This design was run with modified .lib files in place of the original ASAP7 PDK's. Gate delays, capacitances and power were changed (see the excerpt below), so these are not the results of the original ASAP7. The PDK's .lef, .gds and wire RC files are unchanged.

===== src/rtl/multi_delay_timer_if.sv =====
// Channel signal bundle for multi_delay_timer: async request inputs in, registered OUT/BUSY back.
// The master side drives the requests, the slave side (the timer) drives OUT and BUSY.
interface multi_delay_timer_if #(
    parameter int unsigned NUM_CH = 4
);
    logic [NUM_CH-1:0] EN_IN;
    logic [NUM_CH-1:0] DISABLE_IN;
    logic [NUM_CH-1:0] OUT;
    logic [NUM_CH-1:0] BUSY;

    modport master (
        output EN_IN,
        output DISABLE_IN,
        input  OUT,
        input  BUSY
    );

    modport slave (
        input  EN_IN,
        input  DISABLE_IN,
        output OUT,
        output BUSY
    );
endinterface


===== src/rtl/multi_delay_timer.sv =====
// multi_delay_timer: per-channel power-sequencing delay timer fed by synchronised enable/disable requests.
// Optional macro DELAY_CASCADE_EN chains the channels: power-up runs 0..N-1, power-down N-1..0.
//
// state  | meaning
// IDLE   | OUT low, waiting for an enable rise
// ARM    | counting the assert delay, OUT still low
// ON     | OUT high
// DISARM | counting the deassert delay, OUT still high
module multi_delay_timer #(
    parameter int unsigned NUM_CH       = 4,
    parameter int unsigned CNT_W        = 25,
    parameter int unsigned ASSERT_DLY   = 32'h17D7840,
    parameter int unsigned DEASSERT_DLY = 32'h17D7840,
    parameter int unsigned SYNC_STAGES  = 2
) (
    input  logic               SYSCLK,
    input  logic               RESET_N,
    multi_delay_timer_if.slave bus
);

    typedef enum logic [1:0] {
        IDLE   = 2'd0,
        ARM    = 2'd1,
        ON     = 2'd2,
        DISARM = 2'd3
    } state_t;

    localparam logic [CNT_W-1:0] A_LOAD = CNT_W'(ASSERT_DLY);
    localparam logic [CNT_W-1:0] D_LOAD = CNT_W'(DEASSERT_DLY);

    if (NUM_CH < 1 || NUM_CH > 16) begin : g_chk_num_ch
        $error("multi_delay_timer: NUM_CH must be in 1..16");
    end
    if (SYNC_STAGES < 2) begin : g_chk_sync
        $error("multi_delay_timer: SYNC_STAGES must be at least 2");
    end
    if ((64'(ASSERT_DLY) >> CNT_W) != 64'd0) begin : g_chk_assert_dly
        $error("multi_delay_timer: ASSERT_DLY does not fit in CNT_W bits");
    end
    if ((64'(DEASSERT_DLY) >> CNT_W) != 64'd0) begin : g_chk_deassert_dly
        $error("multi_delay_timer: DEASSERT_DLY does not fit in CNT_W bits");
    end

    logic [NUM_CH-1:0] en_sync_q  [SYNC_STAGES];
    logic [NUM_CH-1:0] en_sync_d  [SYNC_STAGES];
    logic [NUM_CH-1:0] dis_sync_q [SYNC_STAGES];
    logic [NUM_CH-1:0] dis_sync_d [SYNC_STAGES];
    logic [NUM_CH-1:0] en_prev_q, en_prev_d;
    logic [NUM_CH-1:0] dis_prev_q, dis_prev_d;

    logic [NUM_CH-1:0] en_s, dis_s;
    logic [NUM_CH-1:0] en_rise, en_fall, dis_fall;
    logic [NUM_CH-1:0] hold_arm, hold_dis;

    state_t           state_q [NUM_CH];
    state_t           state_d [NUM_CH];
    logic [CNT_W-1:0] cnt_q   [NUM_CH];
    logic [CNT_W-1:0] cnt_d   [NUM_CH];

    logic [NUM_CH-1:0] out_q, out_d;
    logic [NUM_CH-1:0] busy_q, busy_d;

    always_comb begin
        en_sync_d[0]  = bus.EN_IN;
        dis_sync_d[0] = bus.DISABLE_IN;
        for (int i = 1; i < SYNC_STAGES; i++) begin
            en_sync_d[i]  = en_sync_q[i-1];
            dis_sync_d[i] = dis_sync_q[i-1];
        end
        en_prev_d  = en_s;
        dis_prev_d = dis_s;
    end

    assign en_s     = en_sync_q[SYNC_STAGES-1];
    assign dis_s    = dis_sync_q[SYNC_STAGES-1];
    assign en_rise  = en_s & ~en_prev_q;
    assign en_fall  = ~en_s & en_prev_q;
    assign dis_fall = ~dis_s & dis_prev_q;

`ifdef DELAY_CASCADE_EN
    // A channel may only count up once its lower neighbour is on, and down once its upper one is off.
    always_comb begin
        hold_arm = '0;
        hold_dis = '0;
        for (int k = 1; k < NUM_CH; k++) begin
            hold_arm[k] = ~out_q[k-1];
        end
        for (int k = 0; k < NUM_CH - 1; k++) begin
            hold_dis[k] = out_q[k+1];
        end
    end
`else
    assign hold_arm = '0;
    assign hold_dis = '0;
`endif

    always_ff @(posedge SYSCLK or negedge RESET_N) begin
        if (!RESET_N) begin
            for (int i = 0; i < SYNC_STAGES; i++) begin
                en_sync_q[i]  <= '0;
                dis_sync_q[i] <= '0;
            end
            en_prev_q  <= '0;
            dis_prev_q <= '0;
            for (int k = 0; k < NUM_CH; k++) begin
                state_q[k] <= IDLE;
                cnt_q[k]   <= '0;
            end
            out_q  <= '0;
            busy_q <= '0;
        end else begin
            en_sync_q  <= en_sync_d;
            dis_sync_q <= dis_sync_d;
            en_prev_q  <= en_prev_d;
            dis_prev_q <= dis_prev_d;
            state_q    <= state_d;
            cnt_q      <= cnt_d;
            out_q      <= out_d;
            busy_q     <= busy_d;
        end
    end

    // Only the highest-priority pending event is considered; an ignored event still blocks lower ones.
    always_comb begin
        for (int k = 0; k < NUM_CH; k++) begin
            state_d[k] = state_q[k];
            cnt_d[k]   = cnt_q[k];
            if (en_fall[k]) begin
                state_d[k] = IDLE;
                cnt_d[k]   = '0;
            end else if (dis_fall[k] && state_q[k] == ON) begin
                state_d[k] = DISARM;
                cnt_d[k]   = D_LOAD;
            end else if (dis_fall[k] && state_q[k] == ARM) begin
                state_d[k] = IDLE;
                cnt_d[k]   = '0;
            end else if (en_rise[k] && !dis_fall[k] && state_q[k] == IDLE) begin
                state_d[k] = ARM;
                cnt_d[k]   = A_LOAD;
            end else if (en_rise[k] && !dis_fall[k] && state_q[k] == DISARM) begin
                state_d[k] = ON;
                cnt_d[k]   = '0;
            end else if (state_q[k] == ARM && !hold_arm[k]) begin
                if (cnt_q[k] == '0) begin
                    state_d[k] = ON;
                end else begin
                    cnt_d[k] = cnt_q[k] - CNT_W'(1);
                end
            end else if (state_q[k] == DISARM && !hold_dis[k]) begin
                if (cnt_q[k] == '0) begin
                    state_d[k] = IDLE;
                end else begin
                    cnt_d[k] = cnt_q[k] - CNT_W'(1);
                end
            end
        end
    end

    always_comb begin
        out_d  = '0;
        busy_d = '0;
        for (int k = 0; k < NUM_CH; k++) begin
            out_d[k]  = (state_d[k] == ON)  || (state_d[k] == DISARM);
            busy_d[k] = (state_d[k] == ARM) || (state_d[k] == DISARM);
        end
    end

    assign bus.OUT  = out_q;
    assign bus.BUSY = busy_q;

endmodule


===== src/flat_wrapper.sv =====
// flat-port wrapper written by rule: the top's interface ports become plain ports
module multi_delay_timer_flat 
#(
    parameter int unsigned NUM_CH       = 4,
    parameter int unsigned CNT_W        = 25,
    parameter int unsigned ASSERT_DLY   = 32'h17D7840,
    parameter int unsigned DEASSERT_DLY = 32'h17D7840,
    parameter int unsigned SYNC_STAGES  = 2
)
  (SYSCLK, RESET_N, bus_EN_IN, bus_DISABLE_IN, bus_OUT, bus_BUSY);
  multi_delay_timer_if #(.NUM_CH(NUM_CH)) bus_i ();
  input  logic SYSCLK;
  input  logic RESET_N;
  input wire logic [$bits(bus_i.EN_IN)-1:0] bus_EN_IN;
  input wire logic [$bits(bus_i.DISABLE_IN)-1:0] bus_DISABLE_IN;
  output wire logic [$bits(bus_i.OUT)-1:0] bus_OUT;
  output wire logic [$bits(bus_i.BUSY)-1:0] bus_BUSY;
  assign bus_i.EN_IN = bus_EN_IN;
  assign bus_i.DISABLE_IN = bus_DISABLE_IN;
  assign bus_OUT = bus_i.OUT;
  assign bus_BUSY = bus_i.BUSY;
  multi_delay_timer #(.NUM_CH(NUM_CH), .CNT_W(CNT_W), .ASSERT_DLY(ASSERT_DLY), .DEASSERT_DLY(DEASSERT_DLY), .SYNC_STAGES(SYNC_STAGES)) u_core (.SYSCLK(SYSCLK), .RESET_N(RESET_N), .bus(bus_i));
endmodule

===== config.mk =====
export PLATFORM = asap7
export DESIGN_NAME = multi_delay_timer_flat
export DESIGN_NICKNAME = d
export VERILOG_FILES = /design/src/rtl/multi_delay_timer_if.sv /design/src/rtl/multi_delay_timer.sv /design/src/flat_wrapper.sv
export SDC_FILE = /design/constraint.sdc
export NUM_CORES = 1
export LEC_CHECK = 0
export BUFFER_PORTS_ARGS = -buffer_cell BUFx2_ASAP7_75t_R
export CAP_MARGIN = 10
export CORE_MARGIN = 1
export CORE_UTILIZATION = 40
export CORNER = TC
export DETAILED_ROUTE_END_ITERATION = 10
export PLACE_DENSITY_LB_ADDON = 0.25
export SKIP_CTS_REPAIR_TIMING = 1
export SKIP_LAST_GASP = 1
export SLEW_MARGIN = 10
export SYNTH_ARGS = -nofsm -noshare
export SYNTH_HDL_FRONTEND = slang
export SYNTH_SLANG_ARGS = --single-unit
export TC_NLDM_LIB_FILES = /design/modified/asap7sc7p5t_AO_RVT_TT_nldm_211120.lib /design/modified/asap7sc7p5t_INVBUF_RVT_TT_nldm_220122.lib /design/modified/asap7sc7p5t_OA_RVT_TT_nldm_211120.lib /design/modified/asap7sc7p5t_SIMPLE_RVT_TT_nldm_211120.lib /design/modified/asap7sc7p5t_SEQ_RVT_TT_nldm_220123.lib

===== constraint.sdc =====
# times in ps, capacitances in fF
create_clock -name SYSCLK -period 340 [get_ports SYSCLK]
set_clock_uncertainty 15 [all_clocks]
set_input_delay 34 -clock SYSCLK [delete_from_list [all_inputs] [get_ports SYSCLK]]
set_output_delay 34 -clock SYSCLK [all_outputs]
set_load 0.5 [all_outputs]

===== asap7_excerpts/config.mk =====
# From asap7/config.mk (excerpt)
# The design's config.mk overrides what is set with ?=.
export DONT_USE_CELLS          = *x1p*_ASAP7* *xp*_ASAP7*
export DONT_USE_CELLS          += SDF* ICG*
export IO_PLACER_H             ?= M4
export IO_PLACER_V             ?= M5
export PLACE_DENSITY ?= 0.60
export MIN_ROUTING_LAYER       ?= M2
export MIN_CLK_ROUTING_LAYER   ?= M4
export MAX_ROUTING_LAYER       ?= M7

===== asap7_excerpts/tech.lef =====
# From asap7/lef/asap7_tech_1x_201209.lef (excerpt)
LAYER M1
  TYPE ROUTING ;
  DIRECTION VERTICAL ;
  PITCH 0.036 ;
  WIDTH 0.018 ;
END M1
LAYER M2
  TYPE ROUTING ;
  DIRECTION HORIZONTAL ;
  WIDTH 0.018 ;
  PITCH 0.045 0.036 ;
END M2
LAYER M3
  TYPE ROUTING ;
  DIRECTION VERTICAL ;
  PITCH 0.036 ;
  WIDTH 0.018 ;
END M3
LAYER M4
  TYPE ROUTING ;
  DIRECTION HORIZONTAL ;
  PITCH 0.048 ;
  WIDTH 0.024 ;
END M4
LAYER M5
  TYPE ROUTING ;
  DIRECTION VERTICAL ;
  PITCH 0.048 ;
  WIDTH 0.024 ;
END M5
LAYER M6
  TYPE ROUTING ;
  DIRECTION HORIZONTAL ;
  PITCH 0.064 ;
  WIDTH 0.032 ;
END M6
LAYER M7
  TYPE ROUTING ;
  DIRECTION VERTICAL ;
  PITCH 0.064 ;
  WIDTH 0.032 ;
  TYPE ROUTING ;
  DIRECTION VERTICAL ;
END M7
# From asap7/lef/asap7sc7p5t_28_R_1x_220121a.lef (excerpt)
SITE asap7sc7p5t
  CLASS CORE ;
  SIZE 0.054 BY 0.270 ;
END asap7sc7p5t

===== asap7_excerpts/setRC.tcl =====
# From asap7/setRC.tcl (excerpt)
# Resistance in kohm and capacitance in fF, per um of wire. Final timing uses extracted values instead.
set_layer_rc -layer M2 -resistance 4.62311E-02 -capacitance 1.84542E-01
set_layer_rc -layer M3 -resistance 3.63251E-02 -capacitance 1.53955E-01
set_layer_rc -layer M4 -resistance 2.03083E-02 -capacitance 1.89434E-01
set_layer_rc -layer M5 -resistance 1.93005E-02 -capacitance 1.71593E-01
set_layer_rc -layer M6 -resistance 1.18619E-02 -capacitance 1.76146E-01
set_layer_rc -layer M7 -resistance 1.25311E-02 -capacitance 1.47030E-01
set_wire_rc -signal -resistance 3.23151E-02 -capacitance 1.73323E-01
set_wire_rc -clock -resistance 5.13971E-02 -capacitance 1.44549E-01

===== asap7_excerpts/modified/cells.lib =====
/* modified .lib (not the original values) */
/* Excerpt of the modified library that the flow read. It holds, for a selection of cell families,
   the type with the most total area after synthesis of run 1. Some cells of the worst setup path
   after synthesis of run 1 are included. Some of that path's arcs have their delay table, with only
   the index points near the path's slews and loads. Further tables are examples, with their first
   few index points only. Units and nominal conditions, the same in each file, are given once. Other
   cells, attributes and tables are omitted. */
/* /design/modified/asap7sc7p5t_AO_RVT_TT_nldm_211120.lib (modified) */
library (asap7sc7p5t_AO_RVT_TT_nldm_211120) {
  delay_model : table_lookup;
  capacitive_load_unit (1,ff);
  leakage_power_unit : "1pW";
  time_unit : "1ps";
  voltage_unit : "1V";
  nom_voltage : 0.7;
  lu_table_template (delay_template_7x7_x1) {
    variable_1 : input_net_transition;
    variable_2 : total_output_net_capacitance;
  }
  power_lut_template (power_template_7x7_x1) {
    variable_1 : input_transition_time;
    variable_2 : total_output_net_capacitance;
  }
  cell (AO21x1_ASAP7_75t_R) {
    area : 0.08748;
    leakage_power () {
      value : 209.906;
    }
    pin (Y) {
      direction : output;
      function : "(A1 * A2) + (B)";
      timing () {
        related_pin : "A1";
        timing_sense : positive_unate;
        timing_type : combinational;
        cell_rise (delay_template_7x7_x1) {
          index_1 ("5, 10");
          index_2 ("0.72, 1.44, 2.88");
          values ( \
            "9.42396, 11.2736, 14.6347", \
            "10.0502, 11.8989, 15.2569" \
          );
        }
      }
      internal_power () {
        related_pin : "B";
        when : "(!A1 * !A2)";
        rise_power (power_template_7x7_x1) {
          index_1 ("5, 10, 20");
          index_2 ("0.72, 1.44, 2.88");
          values ( \
            "0.0970291, 0.100921, 0.104107", \
            "0.0930355, 0.0967075, 0.100011", \
            "0.0891226, 0.0922173, 0.0963859" \
          );
        }
      }
    }
    pin (A1) {
      direction : input;
      capacitance : 0.544905;
    }
    pin (A2) {
      direction : input;
      capacitance : 0.55862;
    }
    pin (B) {
      direction : input;
      capacitance : 0.559322;
    }
  }
}
/* /design/modified/asap7sc7p5t_INVBUF_RVT_TT_nldm_220122.lib (modified) */
library (asap7sc7p5t_INVBUF_RVT_TT_nldm_211120) {
  lu_table_template (delay_template_7x7_x1) {
    variable_1 : input_net_transition;
    variable_2 : total_output_net_capacitance;
  }
  cell (BUFx12f_ASAP7_75t_R) {
    area : 0.26244;
    pin (Y) {
      direction : output;
      function : "A";
      timing () {
        related_pin : "A";
        timing_sense : positive_unate;
        timing_type : combinational;
        cell_fall (delay_template_7x7_x1) {
          index_1 ("5, 10");
          index_2 ("5.76, 11.52");
          values ( \
            "10.402, 11.9127", \
            "11.5977, 13.1125" \
          );
        }
      }
    }
    pin (A) {
      direction : input;
      capacitance : 2.15545;
    }
  }
  cell (BUFx2_ASAP7_75t_R) {
    area : 0.0729;
    leakage_power () {
      value : 330.151;
    }
    pin (Y) {
      direction : output;
      function : "A";
    }
    pin (A) {
      direction : input;
      capacitance : 0.491537;
    }
  }
  cell (INVx1_ASAP7_75t_R) {
    area : 0.04374;
    leakage_power () {
      value : 73.1571;
    }
    pin (Y) {
      direction : output;
      function : "!A";
      timing () {
        related_pin : "A";
        timing_sense : negative_unate;
        timing_type : combinational;
        cell_rise (delay_template_7x7_x1) {
          index_1 ("5, 10");
          index_2 ("0.72, 1.44, 2.88");
          values ( \
            "3.868, 5.5111, 8.72228", \
            "4.87164, 6.5049, 9.69522" \
          );
        }
      }
    }
    pin (A) {
      direction : input;
      capacitance : 0.638526;
    }
  }
}
/* /design/modified/asap7sc7p5t_OA_RVT_TT_nldm_211120.lib (modified) */
library (asap7sc7p5t_OA_RVT_TT_nldm_211120) {
  lu_table_template (delay_template_7x7_x1) {
    variable_1 : input_net_transition;
    variable_2 : total_output_net_capacitance;
  }
  cell (OAI21x1_ASAP7_75t_R) {
    area : 0.11664;
    leakage_power () {
      value : 270.364;
    }
    pin (Y) {
      direction : output;
      function : "(!A1 * !A2) + (!B)";
      timing () {
        related_pin : "A2";
        timing_sense : negative_unate;
        timing_type : combinational;
        cell_rise (delay_template_7x7_x1) {
          index_1 ("5, 10");
          index_2 ("0.72, 1.44, 2.88");
          values ( \
            "9.71227, 12.3782, 17.6688", \
            "10.9894, 13.6628, 18.9722" \
          );
        }
      }
    }
    pin (A1) {
      direction : input;
      capacitance : 0.956664;
    }
    pin (A2) {
      direction : input;
      capacitance : 0.819147;
    }
    pin (B) {
      direction : input;
      capacitance : 1.07559;
    }
  }
}
/* /design/modified/asap7sc7p5t_SIMPLE_RVT_TT_nldm_211120.lib (modified) */
library (asap7sc7p5t_SIMPLE_RVT_TT_nldm_211120) {
  lu_table_template (delay_template_7x7_x1) {
    variable_1 : input_net_transition;
    variable_2 : total_output_net_capacitance;
  }
  power_lut_template (power_template_7x7_x1) {
    variable_1 : input_transition_time;
    variable_2 : total_output_net_capacitance;
  }
  cell (AND3x1_ASAP7_75t_R) {
    area : 0.08748;
    leakage_power () {
      value : 169.277;
    }
    pin (Y) {
      direction : output;
      function : "(A * B * C)";
      internal_power () {
        related_pin : "C";
        rise_power (power_template_7x7_x1) {
          index_1 ("5, 10");
          index_2 ("0.72, 1.44");
          values ( \
            "0.0894193, 0.0933199", \
            "0.0864788, 0.0902007" \
          );
        }
      }
    }
    pin (A) {
      direction : input;
      capacitance : 0.513087;
    }
    pin (B) {
      direction : input;
      capacitance : 0.481123;
    }
    pin (C) {
      direction : input;
      capacitance : 0.480492;
    }
  }
  cell (AND5x2_ASAP7_75t_R) {
    area : 0.2916;
    pin (Y) {
      direction : output;
      function : "(A * B * C * D * E)";
      timing () {
        related_pin : "E";
        timing_sense : positive_unate;
        timing_type : combinational;
        cell_rise (delay_template_7x7_x1) {
          index_1 ("20, 40");
          index_2 ("5.76, 11.52, 23.04");
          values ( \
            "30.5711, 38.184, 51.9668", \
            "32.325, 39.9332, 53.7139" \
          );
        }
      }
    }
    pin (A) {
      direction : input;
      capacitance : 0.867751;
    }
    pin (B) {
      direction : input;
      capacitance : 0.825605;
    }
    pin (C) {
      direction : input;
      capacitance : 0.850702;
    }
    pin (D) {
      direction : input;
      capacitance : 0.824428;
    }
    pin (E) {
      direction : input;
      capacitance : 0.813393;
    }
  }
  cell (NAND2x1_ASAP7_75t_R) {
    area : 0.08748;
    leakage_power () {
      value : 203.455;
    }
    pin (Y) {
      direction : output;
      function : "(!A) + (!B)";
    }
    pin (A) {
      direction : input;
      capacitance : 0.930772;
    }
    pin (B) {
      direction : input;
      capacitance : 0.930911;
    }
  }
  cell (NAND3x1_ASAP7_75t_R) {
    area : 0.16038;
    pin (Y) {
      direction : output;
      function : "(!A) + (!B) + (!C)";
      timing () {
        related_pin : "A";
        timing_sense : negative_unate;
        timing_type : combinational;
        cell_fall (delay_template_7x7_x1) {
          index_1 ("10, 20");
          index_2 ("0.72, 1.44, 2.88");
          values ( \
            "7.74516, 9.6298, 13.3196", \
            "9.59868, 12.0917, 16.1952" \
          );
        }
      }
    }
    pin (A) {
      direction : input;
      capacitance : 1.21597;
    }
    pin (B) {
      direction : input;
      capacitance : 1.18471;
    }
    pin (C) {
      direction : input;
      capacitance : 1.13552;
    }
  }
  cell (NOR2x1_ASAP7_75t_R) {
    area : 0.08748;
    leakage_power () {
      value : 150.175;
    }
    pin (Y) {
      direction : output;
      function : "(!A * !B)";
      timing () {
        related_pin : "A";
        timing_sense : negative_unate;
        timing_type : combinational;
        cell_rise (delay_template_7x7_x1) {
          index_1 ("5, 10, 20");
          index_2 ("0.72, 1.44, 2.88");
          values ( \
            "6.45732, 8.40936, 12.2549", \
            "7.50346, 9.4709, 13.3364", \
            "9.16443, 11.3537, 15.24" \
          );
        }
      }
    }
    pin (A) {
      direction : input;
      capacitance : 1.09148;
    }
    pin (B) {
      direction : input;
      capacitance : 1.10873;
    }
  }
  cell (OR3x1_ASAP7_75t_R) {
    area : 0.08748;
    leakage_power () {
      value : 149.168;
    }
    pin (Y) {
      direction : output;
      function : "(A) + (B) + (C)";
    }
    pin (A) {
      direction : input;
      capacitance : 0.703896;
    }
    pin (B) {
      direction : input;
      capacitance : 0.658144;
    }
    pin (C) {
      direction : input;
      capacitance : 0.658484;
    }
  }
  cell (OR5x1_ASAP7_75t_R) {
    area : 0.11664;
    pin (Y) {
      direction : output;
      function : "(A) + (B) + (C) + (D) + (E)";
      timing () {
        related_pin : "D";
        timing_sense : positive_unate;
        timing_type : combinational;
        cell_fall (delay_template_7x7_x1) {
          index_1 ("10, 20, 40");
          index_2 ("2.88, 5.76");
          values ( \
            "53.5899, 64.6344", \
            "55.4759, 66.5038", \
            "58.7691, 69.7985" \
          );
        }
      }
    }
    pin (A) {
      direction : input;
      capacitance : 0.614827;
    }
    pin (B) {
      direction : input;
      capacitance : 0.558904;
    }
    pin (C) {
      direction : input;
      capacitance : 0.556927;
    }
    pin (D) {
      direction : input;
      capacitance : 0.557677;
    }
    pin (E) {
      direction : input;
      capacitance : 0.602073;
    }
  }
  cell (TIEHIx1_ASAP7_75t_R) {
    area : 0.04374;
    leakage_power () {
      value : 1.33279;
    }
    pin (H) {
      direction : output;
      function : "1";
    }
  }
  cell (XNOR2x2_ASAP7_75t_R) {
    area : 0.16038;
    leakage_power () {
      value : 340.613;
    }
    pin (Y) {
      direction : output;
      function : "(A * B) + (!A * !B)";
      timing () {
        related_pin : "A";
        timing_sense : positive_unate;
        timing_type : combinational;
        when : "B";
        cell_rise (delay_template_7x7_x1) {
          index_1 ("5, 10, 20");
          index_2 ("1.44, 2.88, 5.76");
          values ( \
            "19.8862, 23.2423, 29.0058", \
            "20.9348, 24.2904, 30.055", \
            "22.9763, 26.3209, 32.064" \
          );
        }
      }
    }
    pin (A) {
      direction : input;
      capacitance : 1.06019;
    }
    pin (B) {
      direction : input;
      capacitance : 1.02498;
    }
  }
}
/* /design/modified/asap7sc7p5t_SEQ_RVT_TT_nldm_220123.lib (modified) */
library (asap7sc7p5t_SEQ_RVT_TT_nldm_220123) {
  lu_table_template (delay_template_7x7) {
    variable_1 : input_net_transition;
    variable_2 : total_output_net_capacitance;
  }
  power_lut_template (passive_power_template_7x1) {
    variable_1 : input_transition_time;
  }
  cell (DFFASRHQNx1_ASAP7_75t_R) {
    area : 0.37908;
    leakage_power () {
      value : 741.586;
    }
    pin (QN) {
      direction : output;
      function : "IQN";
      timing () {
        related_pin : "CLK";
        timing_sense : non_unate;
        timing_type : rising_edge;
        cell_rise (delay_template_7x7) {
          index_1 ("5, 10, 20");
          index_2 ("2.88, 5.76");
          values ( \
            "50.7012, 61.7048", \
            "52.0497, 63.054", \
            "54.6732, 65.6737" \
          );
        }
      }
    }
    pin (CLK) {
      direction : input;
      capacitance : 0.50456;
      internal_power () {
        when : "(!D * !RESETN * !SETN * !QN)";
        rise_power (passive_power_template_7x1) {
          index_1 ("5, 10");
          values ( \
            "0.288375, 0.285237" \
          );
        }
      }
    }
    pin (D) {
      direction : input;
      capacitance : 0.61223;
    }
    pin (RESETN) {
      direction : input;
      capacitance : 0.806371;
    }
    pin (SETN) {
      direction : input;
      capacitance : 1.1766;
    }
    ff (IQN,IQNN) {
      clear : "!SETN";
      clocked_on : "CLK";
      next_state : "!D";
      preset : "!RESETN";
    }
  }
}

The following results are with the modified .lib, not the original.
# [Cells and area after synthesis of run 1, for the excerpt's cell types]
[synth_cell_usage] cell="DFFASRHQNx1" count=132 area_um2=50.039
[synth_cell_usage] cell="AO21x1" count=103 area_um2=9.010
[synth_cell_usage] cell="AND3x1" count=75 area_um2=6.561
[synth_cell_usage] cell="NAND2x1" count=45 area_um2=3.937
[synth_cell_usage] cell="OAI21x1" count=32 area_um2=3.732
[synth_cell_usage] cell="INVx1" count=83 area_um2=3.630
[synth_cell_usage] cell="BUFx2" count=43 area_um2=3.135
[synth_cell_usage] cell="XNOR2x2" count=16 area_um2=2.566
[synth_cell_usage] cell="NAND3x1" count=9 area_um2=1.443
[synth_cell_usage] cell="NOR2x1" count=8 area_um2=0.700
[synth_cell_usage] cell="OR3x1" count=6 area_um2=0.525
[synth_cell_usage] cell="AND5x2" count=1 area_um2=0.292
[synth_cell_usage] cell="BUFx12f" count=1 area_um2=0.262
[synth_cell_usage] cell="OR5x1" count=2 area_um2=0.233
[synth_cell_usage] cell="TIEHIx1" count=1 area_um2=0.044
[synth_cell_usage] cell="types not in the excerpt (26)" count=281 area_um2=31.420
[synth_cell_usage] cell="total" count=838 area_um2=117.529

# [Worst setup path after synthesis of run 1, arc by arc]
# OpenSTA, ideal clock, no wires.
[synth_path_start] kind="register to register" launch_clk_at_ps=0.0
[synth_arcs] cell="DFFASRHQNx1" pins="CLK->QN" edges="rise->rise" input_slew_ps=0.0 fanout=5 load_cap_fF=2.91 cell_delay_ps=49.5
[synth_arcs] cell="AND5x2" pins="E->Y" edges="rise->rise" input_slew_ps=30.8 fanout=6 load_cap_fF=4.03 cell_delay_ps=29.2
[synth_arcs] cell="NAND3x1" pins="A->Y" edges="rise->fall" input_slew_ps=16.2 fanout=1 load_cap_fF=0.56 cell_delay_ps=8.4
[synth_arcs] cell="OR5x1" pins="D->Y" edges="fall->fall" input_slew_ps=10.4 fanout=8 load_cap_fF=3.83 cell_delay_ps=57.3
[synth_arcs] cell="OA21x2" pins="A1->Y" edges="fall->fall" input_slew_ps=35.0 fanout=1 load_cap_fF=1.11 cell_delay_ps=28.5
[synth_arcs] cell="BUFx6f" pins="A->Y" edges="fall->fall" input_slew_ps=10.1 fanout=8 load_cap_fF=5.96 cell_delay_ps=12.9
[synth_arcs] cell="BUFx12f" pins="A->Y" edges="fall->fall" input_slew_ps=7.3 fanout=10 load_cap_fF=7.75 cell_delay_ps=11.5
[synth_arcs] cell="OA21x2" pins="B->Y" edges="fall->fall" input_slew_ps=6.3 fanout=1 load_cap_fF=0.82 cell_delay_ps=15.1
[synth_arcs] cell="OAI21x1" pins="A2->Y" edges="fall->rise" input_slew_ps=8.7 fanout=1 load_cap_fF=0.61 cell_delay_ps=10.3
[synth_path_end] arrival_time_ps=222.6 required_time_ps=305.2 setup_slack_ps=82.6

The following results are with the modified .lib, not the original.
==> impl_results.md, run 1 <==
- Detail Route M3 WL: 1090 um
- Register area share after synthesis: 0.426
- Full die area: 366 um2
- Max VDD drop: 5.19 mV
- Share of layout cells above drive strength 1: 0.241
- Post-route cell area: 134 um2
- Core Rows: 63
- Worst Path Buf+Inv: 1
- Starting density of the core: 0.405
- # placed instances: 1078
- CP startpoint kind: flip-flop
- Max Fclk: 3.35 GHz
- Antenna Violating Nets Remaining: 0
- Largest net degree at the start of global routing: 53
- TNS Setup: 0 ps
- Leak: 186 nW
- Drt total wl: 2190 um
- Max_cap viols: 0
- Pre-antenna DRT Iters: 4
- Routability cong.: 0.565
- GRT overflow: 0
- GRT Total Usage: 0.0736
- CTS tree: built
- Post-Syn Instances: 838
- CTS Buffer Depth: 2
- Cts bufs inserted: 17
- Synth cell types: 41
- Die height: 19.1 um
- Final cell count without fillers: 1146
- Synthesized area per cell: 0.140 um2
- Cells along the critical path: AND5x2 > NAND3x1 > OR5x1 > OA21x2 > BUFx3 > AOI21x1 > OA21x2
- Reg-to-reg slack, setup: 41 ps
- Via count: 8534
- RSZ-0062 raised after global routing: false
- Final slew viol count: 0
- Pwr/cell area: 16200 nW/um2
- Crit-path leading delay family: simple AND/OR/NAND/NOR gates
- Share of Yosys cell area claimed by the top area cell type: 0.426
- Initial detailed-routing violation count: 254
- Area growth syn-to-layout: 14.1%
- Crit path DAT: 319 ps
- Pwr Total: 2.17 mW
- Slew @ Worst Pin: 101 ps
- M2 wire length: 923 um
- Period minus WS final: 299 ps
- DRC violations left: 0
- CTS clk-pin slew, worst paths: 11 ps
- Top cells by area, synth: DFFASRHQNx1, AO21x1, AND3x1
- Worst-Skew Late Latency: 55 ps
- Clock sink total: 132
- Synth warnings: 1
- Yosys top cell by area: DFFASRHQNx1
- Tcrit/Tclk final: 0.879
- Worst EP required: 360 ps
- Top FF cell, synth: DFFASRHQNx1
- Ports: 18
- Hold WS: 3.58 ps
- Most used cell along the critical path: OA21x2
- Hold WC Path Type: in -> async
- M4 wire length: 127 um
- Slowest-stage cell, CP: OR5x1
- WS Path Type: reg -> reg
- Max_slew headroom: 0.683
- Final hold vios: 0
- Core area: 290 um2
- Port-buffer cells: 17
- H-Tree Depth: 4
- Commonest non-fill, non-tap cells in the layout: DFFASRHQNx1, TIEHIx1, AO21x1, INVx1, AND3x1
- Crit-path max FO: 18
- Chip width: 19.1 um
- Netlist Area Pre-Place: 118 um2
- First-pass GRT wire length: 3570 um
- Placed cell areas: 126 um2
- Root buffer cell: BUFx4
- Wire per inst: 1.91 um
- Layout Nets: 1017
- Share of flip-flops with an asynchronous set or reset: 1.00
- Antenna Cells: 0
- Final setup viols: 0
- Via density per instance: 7.45
- Yosys reg bits: 132
- CP peak stage delay: 62 ps
- Dpl hpwl: 1450 um
- Crit path capture type: flip-flop
- Vias in the first global route: 7586
- Status: complete, no violations
-- registers in the layout, indices dropped and copies added (netlist names) --
register,count
u_core.en_prev_d,4
u_core.en_sync_d,4
u_core.dis_prev_q,4
u_core.dis_prev_d,4
u_core.dis_sync_d,4
u_core.bus.OUT,4
u_core.cnt_q,100
u_core.en_prev_q,4
u_core.state_q,4
-- logic make-up after synthesis --
| logic type | share of synthesized area |
|---|---|
| buffers and inverters | 0.0653 |
| flip-flops | 0.426 |
| XOR/XNOR | 0.0288 |
| AO/OA/AOI/OAI | 0.260 |
| other | 0.000372 |
| AND/OR/NAND/NOR | 0.220 |
-- per-stage QoR --
step	worst slack, ps	util
5_1_grt	34.1	0.462
6_report	41.1	0.462
2_1_floorplan	82.6	-
4_1_cts	45.6	0.453
3_3_place_gp	50.8	0.433
3_5_place_dp	49.8	0.433
-- Yosys cell counts, drive strengths merged (6+ instances only) --
cell type,instances
AND2,56
AND3,75
AND4,44
AND5,16
AO21,103
AO32,37
AOI21,36
BUF,49
DFFASRHQN,132
INV,84
NAND2,47
NAND3,9
NOR2,8
OA21,33
OA211,20
OAI21,32
OR3,6
XNOR2,17
-- power breakdown --
part	total (mW)	switching [mW]	internal (mW)	leakage [nW]
combinational	0.920	0.468	0.452	113
sequential	0.810	0.165	0.644	54.6
clock	0.442	0.220	0.222	18.3
-- layout make-up --
cell class | count | area [um2]
Multi-Input combinational cell | 572 | 59.8
Fill cell | 1491 | 156
Sequential cell | 132 | 50.0
Clock buffer | 22 | 4.53
Tie cell | 132 | 5.77
Tap cell | 126 | 3.67
Clock inverter | 10 | 1.25
Inverter | 84 | 3.69
Timing Repair Buffer | 68 | 5.31
-- worst reg2reg max path, delay by kind of cell, from the launching register on --
kind,cells,stage delay (ps)
flops,1,54
simple gates,3,103
buf+inv,1,26
compound gates,3,81
-- per-layer routing --
metal  track usage  vias to the layer above  part of all wire
M1               -                     3231                 -
M2           0.177                     4917              0.42
M3           0.148                      347              0.50
M4          0.0169                       39             0.058
M5          0.0188                        0             0.020
M6               0                        0                 0
M7               0                        -                 0
-- worst paths after layout --
check                                                     from  cells past startpoint                              to
worst min register to register  u_core.dis_sync_d[1]$_DFF_PN0_                      1  u_core.dis_prev_d[1]$_DFF_PN0_
worst max-delay path              u_core.cnt_q[25]$_DFFE_PN0P_                      7    u_core.cnt_q[29]$_DFFE_PN0P_
worst min-delay path                                   RESET_N                      4     u_core.cnt_q[6]$_DFFE_PN0P_
min in group SYSCLK                               bus_EN_IN[2]                      5   u_core.en_sync_d[2]$_DFF_PN0_
worst max register to register    u_core.cnt_q[25]$_DFFE_PN0P_                      7    u_core.cnt_q[29]$_DFFE_PN0P_
max in group asynchronous                              RESET_N                      5  u_core.dis_prev_q[1]$_DFF_PN0_
No activity file was read; power rests on OpenSTA's default activity.
==> inputs of run 2 (changes only) <==
--- a/config.mk
+++ b/config.mk
@@ -7,8 +7,7 @@
 export LEC_CHECK = 0
 export BUFFER_PORTS_ARGS = -buffer_cell BUFx2_ASAP7_75t_R
 export CAP_MARGIN = 10
-export CORE_MARGIN = 1
-export CORE_UTILIZATION = 40
+export CORE_UTILIZATION = 45
 export CORNER = TC
 export DETAILED_ROUTE_END_ITERATION = 10
 export PLACE_DENSITY_LB_ADDON = 0.25
The following results are with the modified .lib, not the original.
==> impl_results.md, run 2 (synthesized netlist as in run 1, its figures left out) <==
- Status: complete, no violations
- CTS clk-pin slew, worst paths: 10 ps (about the same)
- Root buffer cell: BUFx4
- CP startpoint kind: flip-flop
- CTS tree: built
- Cts bufs inserted: 17 (unchanged)
- Core area: 256 um2 (-12%)
- Period minus WS final: 294 ps (-5.22 ps)
- Ports: 18 (unchanged)
- Pwr Total: 2.12 mW (-2.2%)
- Final WS setup: 46.3 ps (+5.22 ps)
- Max Fclk: 3.41 GHz (+1.8%)
- H-Tree Depth: 4 (unchanged)
- CTS Buffer Depth: 2 (unchanged)
- Initial detailed-routing violation count: 254 (unchanged)
- # placed instances: 1066 (-1.1%)
- Crit path DAT: 315 ps (-4 ps)
- Routability cong.: 0.568 (+0.60%)
- Slew @ Worst Pin: 130 ps (+28.3 ps)
- Cells along the critical path: AND4x1 > NAND3x1 > OR5x1 > OA21x2 > BUFx3 > AO21x1 > NAND2x2
- Max_slew headroom: 0.595 (-0.0883)
- WS Path Type: reg -> reg
- Wire per inst: 1.89 um (-0.74%)
- Leak: 181 nW (-2.8%)
- Dpl ws: 52.1 ps (+2.29 ps)
- Drt total wl: 2150 um (-1.8%)
- Full die area: 330 um2 (-10%)
- GRT Total Usage: 0.0786 (+0.00502)
- Pwr/cell area: 16000 nW/um2 (-1.0%)
- Tcrit/Tclk final: 0.864 (-0.0153)
- TNS Setup: 0 ps (unchanged)
- Fillers: 1361 (-8.7%)
- Layout Nets: 1013 (-0.39%)
- Post-route cell area: 132 um2 (-1.2%)
- GRT overflow: 0 (unchanged)
- Final setup viols: 0 (unchanged)
- Via count: 8471 (-0.74%)
- Max VDD drop: 4.59 mV (-12%)
- Worst EP required: 361 ps (about the same)
- Largest net degree at the start of global routing: 44 (-17%)
- Dpl hpwl: 1410 um (-2.7%)
- Hold WS: 5.58 ps (+2.00 ps)
- Max_cap viols: 0 (unchanged)
- Pre-antenna DRT Iters: 4 (unchanged)
- Starting density of the core: 0.458 (+0.0536)
- Die height: 18.2 um (-5.1%)
- Antenna Cells: 0 (unchanged)
- Crit-path max FO: 19 (+1)
- Core Rows: 59 (-6.3%)
- Crit-path leading delay family: simple AND/OR/NAND/NOR gates
- Share of layout cells above drive strength 1: 0.238 (-0.00299)
- Antenna Violating Nets Remaining: 0 (unchanged)
- M2 wire length: 857 um (-7.2%)
- Final cell count without fillers: 1134 (-1.0%)
- Detail Route M3 WL: 1100 um (+0.18%)
- Final slew viol count: 0 (unchanged)
- Biggest register: u_core.cnt_q
- Area growth syn-to-layout: 12.7%
- Vias in the first global route: 7488 (-1.3%)
- Commonest non-fill, non-tap cells in the layout: DFFASRHQNx1, TIEHIx1, AO21x1, INVx1, AND3x1
- Worst Path Buf+Inv: 1 (unchanged)
- RSZ-0062 raised after global routing: false
- Placed cell areas: 125 um2 (-0.46%)
- Crit path capture type: flip-flop
- M4 wire length: 157 um (+24%)
- Slowest-stage cell, CP: OR5x1
- Final Core Density: 0.517 (+0.0548)
- Port-buffer cells: 17 (unchanged)
- DRC violations left: 0 (unchanged)
- Final hold vios: 0 (unchanged)
- First-pass GRT wire length: 3450 um (-3.3%)
- Chip width: 18.2 um (-5.1%)
- Clock sink total: 132 (unchanged)
- Max reg flops: 100 (unchanged)
- CP peak stage delay: 62 ps (about the same)
- Worst-Skew Late Latency: 52 ps (-2 ps)
- Via density per instance: 7.47 (+0.31%)
- Hold WC Path Type: in -> async
## run 2: routing by layer
metal | GRT usage | share of wire | vias up
M1 | - | - | 3223
M2 | 0.188 | 0.40 | 4824
M3 | 0.161 | 0.51 | 389
M4 | 0.0178 | 0.073 | 35
M5 | 0.0180 | 0.017 | 0
M6 | 0 | 0 | 0
M7 | 0 | 0 | -
## run 2: worst paths after layout
| kind | startpoint | to | slack (ps) | cells after the start |
|---|---|---|---|---|
| setup reg to reg | u_core.cnt_q[35]$_DFFE_PN0P_ | u_core.cnt_q[46]$_DFFE_PN0P_ | 46 | 7 |
| min in group SYSCLK | bus_DISABLE_IN[0] | u_core.dis_sync_d[0]$_DFF_PN0_ | 7 | 5 |
| max in group asynchronous | RESET_N | u_core.cnt_q[57]$_DFFE_PN0P_ | 243 | 5 |
| hold reg to reg | u_core.en_sync_d[3]$_DFF_PN0_ | u_core.en_prev_d[3]$_DFF_PN0_ | 16 | 1 |
| hold / removal | RESET_N | u_core.cnt_q[50]$_DFFE_PN0P_ | 6 | 5 |
| setup / recovery | u_core.cnt_q[35]$_DFFE_PN0P_ | u_core.cnt_q[46]$_DFFE_PN0P_ | 46 | 7 |
## run 2: power breakdown
group          internal (mW)  switching (mW)
combinational          0.451           0.467
clock                  0.178           0.217
sequential             0.644           0.166
## run 2: tightest hold or removal path: stages
cell and delay [ps]:
BUFx2 8, BUFx2 9, BUFx2 9, BUFx3 12
BUFx6f 18
## run 2: layout make-up
class,instances,area [um2],share of cell area
multi-input combinational,572,59.8,0.451
sequential,132,50.0,0.378
tie,132,5.77,0.0436
timing repair buffer,64,4.96,0.0374
inverter,84,3.69,0.0279
clock buffer,18,3.47,0.0262
tap,118,3.44,0.0260
clock inverter,14,1.30,0.00980
==> inputs of run 3 (changes only) <==
--- a/config.mk
+++ b/config.mk
@@ -11,6 +11,7 @@
 export CORNER = TC
 export DETAILED_ROUTE_END_ITERATION = 10
 export PLACE_DENSITY_LB_ADDON = 0.25
+export RECOVER_POWER = 100
 export SKIP_CTS_REPAIR_TIMING = 1
 export SKIP_LAST_GASP = 1
 export SLEW_MARGIN = 10
The following results are with the modified .lib, not the original.
==> impl_results.md, run 3 (synthesized netlist as in run 1, its figures left out) <==
- CP peak stage delay: 61 ps (about the same)
- Crit path capture type: flip-flop
- Final setup viols: 0 (unchanged)
- Antenna Cells: 0 (unchanged)
- Final Core Density: 0.515 (-0.00182)
- Clock sink total: 132 (unchanged)
- Dpl hpwl: 1410 um (unchanged)
- Slowest-stage cell, CP: OR5x1
- Final slew viol count: 0 (unchanged)
- Worst Path Buf+Inv: 1 (unchanged)
- Leak: 179 nW (-0.99%)
- TNS Setup: 0 ps (unchanged)
- Tcrit/Tclk final: 0.890 (+0.0260)
- Port-buffer cells: 17 (unchanged)
- Int Power: 1.27 mW (-0.28%)
- GRT overflow: 0 (unchanged)
- DRC violations left: 0 (unchanged)
- Pre-antenna DRT Iters: 4 (unchanged)
- Clock power share: 0.187 (about the same)
- Worst-Skew Late Latency: 53 ps (about the same)
- Root buffer cell: BUFx4
- Max_slew headroom: 0.593 (-0.00146)
- Full die area: 330 um2 (unchanged)
- Max reg flops: 100 (unchanged)
- Largest net degree at the start of global routing: 44 (unchanged)
- Status: complete, no violations
- CTS tree: built
- Via count: 8523 (+0.61%)
- CTS clk-pin slew, worst paths: 12 ps (about the same)
- Worst EP required: 361 ps (about the same)
- Cells along the critical path: AND5x1 > NAND3x1 > OR5x1 > OA21x2 > BUFx2 > AO21x1 > NAND2x2
- Combinational Power Share: 0.432 (about the same)
- Final hold vios: 0 (unchanged)
- Layout Nets: 1013 (unchanged)
- Max Fclk: 3.31 GHz (-2.9%)
- WS Path Type: reg -> reg
- Wire per inst: 1.89 um (about the same)
- Biggest register: u_core.cnt_q
- Die height: 18.2 um (unchanged)
- Core Rows: 59 (unchanged)
- Chip width: 18.2 um (unchanged)
- Period minus WS final: 303 ps (+8.85 ps)
- Crit-path max FO: 19 (unchanged)
- Initial detailed-routing violation count: 240 (-5.5%)
- Cts bufs inserted: 17 (unchanged)
- Via density per instance: 7.52 (+0.61%)
- Vias in the first global route: 7488 (unchanged)
- CP startpoint kind: flip-flop
- First-pass GRT wire length: 3450 um (unchanged)
- Crit-path leading delay family: simple AND/OR/NAND/NOR gates
- Core area: 256 um2 (unchanged)
- Area growth syn-to-layout: 12.3%
- Max VDD drop: 4.58 mV (about the same)
- Antenna Violating Nets Remaining: 0 (unchanged)
- Starting density of the core: 0.458 (unchanged)
- Crit path DAT: 324 ps (+9 ps)
- H-Tree Depth: 4 (unchanged)
- GRT Total Usage: 0.0786 (unchanged)
- Ports: 18 (unchanged)
- Share of power burned in registers: 0.382 (about the same)
- Drt total wl: 2150 um (about the same)
- Share of layout cells above drive strength 1: 0.237 (-0.000984)
- CTS Buffer Depth: 2 (unchanged)
- Net Switching: 850 uW (about the same)
- RSZ-0062 raised after global routing: false
- Pwr/cell area: 16100 nW/um2 (+0.16%)
- Switching fraction of total power: 0.401 (+0.000554)
- Max_cap viols: 0 (unchanged)
- Routability cong.: 0.568 (unchanged)
- Hold WC Path Type: in -> reg
- Slew @ Worst Pin: 130 ps (+0.466 ps)
- Commonest non-fill, non-tap cells in the layout: DFFASRHQNx1, TIEHIx1, AO21x1, INVx1, AND3x1
[run 3: cell count changes in the layout (fill, tap and decap cells not counted)]
cell,previous run,this run
BUFx2,52,64
AND5x1,15,16
AND5x2,1,0
BUFx3,10,0
BUFx6f,2,0
[run 3: cell type report]
| class | count | area (um2) |
|---|---|---|
| clock inverters | 14 | 1.30 |
| multi-input cells | 572 | 59.6 |
| well taps | 118 | 3.44 |
| flip-flops and latches | 132 | 50.0 |
| clock buffers | 18 | 3.47 |
| fillers | 1366 | 124 |
| repair buffers | 64 | 4.67 |
| tie cells | 132 | 5.77 |
| inverters | 84 | 3.69 |
[run 3: final timing paths]
check	startpoint	cells past startpoint	end	slack [ps]
worst max-delay path	u_core.cnt_q[26]$_DFFE_PN0P_	7	u_core.cnt_q[46]$_DFFE_PN0P_	37
worst min-delay path	bus_DISABLE_IN[0]	5	u_core.dis_sync_d[0]$_DFF_PN0_	7
worst max register to register	u_core.cnt_q[26]$_DFFE_PN0P_	7	u_core.cnt_q[46]$_DFFE_PN0P_	37
worst min register to register	u_core.en_sync_d[3]$_DFF_PN0_	1	u_core.en_prev_d[3]$_DFF_PN0_	15
max in group asynchronous	RESET_N	5	u_core.cnt_q[57]$_DFFE_PN0P_	242
min in group asynchronous	RESET_N	5	u_core.cnt_q[42]$_DFFE_PN0P_	19
[run 3: power by group through the flow]
stage	clock network (mW)	logic [mW]	registers (mW)
finish	0.396	0.915	0.809
global route	0.417	0.959	0.823
CTS	0.402	0.910	0.810
detailed placement	0	0.907	0.815
global placement	0	0.902	0.815
floorplan	0	0.841	0.786
[run 3: metrics by stage]
stage          hold WS [ps]  cells  instance area, um2  setup WS (ps)  power [mW]
5_1_grt                3.58   1134                 132           28.9        2.20
4_1_cts               -35.9   1098                 130           49.6        2.12
2_1_floorplan          2.49    969                 123           82.6        1.63
3_3_place_gp           18.9   1066                 125           52.6        1.72
3_5_place_dp           19.3   1066                 125           52.1        1.72
6_report               6.64   1134                 132           37.5        2.12
[run 3: metal layers]
layer | vias up | global-route usage | routed length, um
M3 | 401 | 0.161 | 1090
M6 | 0 | 0 | 0
M5 | 0 | 0.0180 | 37
M7 | - | 0 | 0
M2 | 4864 | 0.188 | 859
M1 | 3223 | - | -
M4 | 35 | 0.0178 | 159
[run 3: worst reg2reg max path: stages, from the launching register on]
cell	delay, ps
DFFASRHQNx1	55
AND5x1	34
NAND3x1	12
OR5x1	62
OA21x2	54
BUFx2	31
AO21x1	17
NAND2x2	8
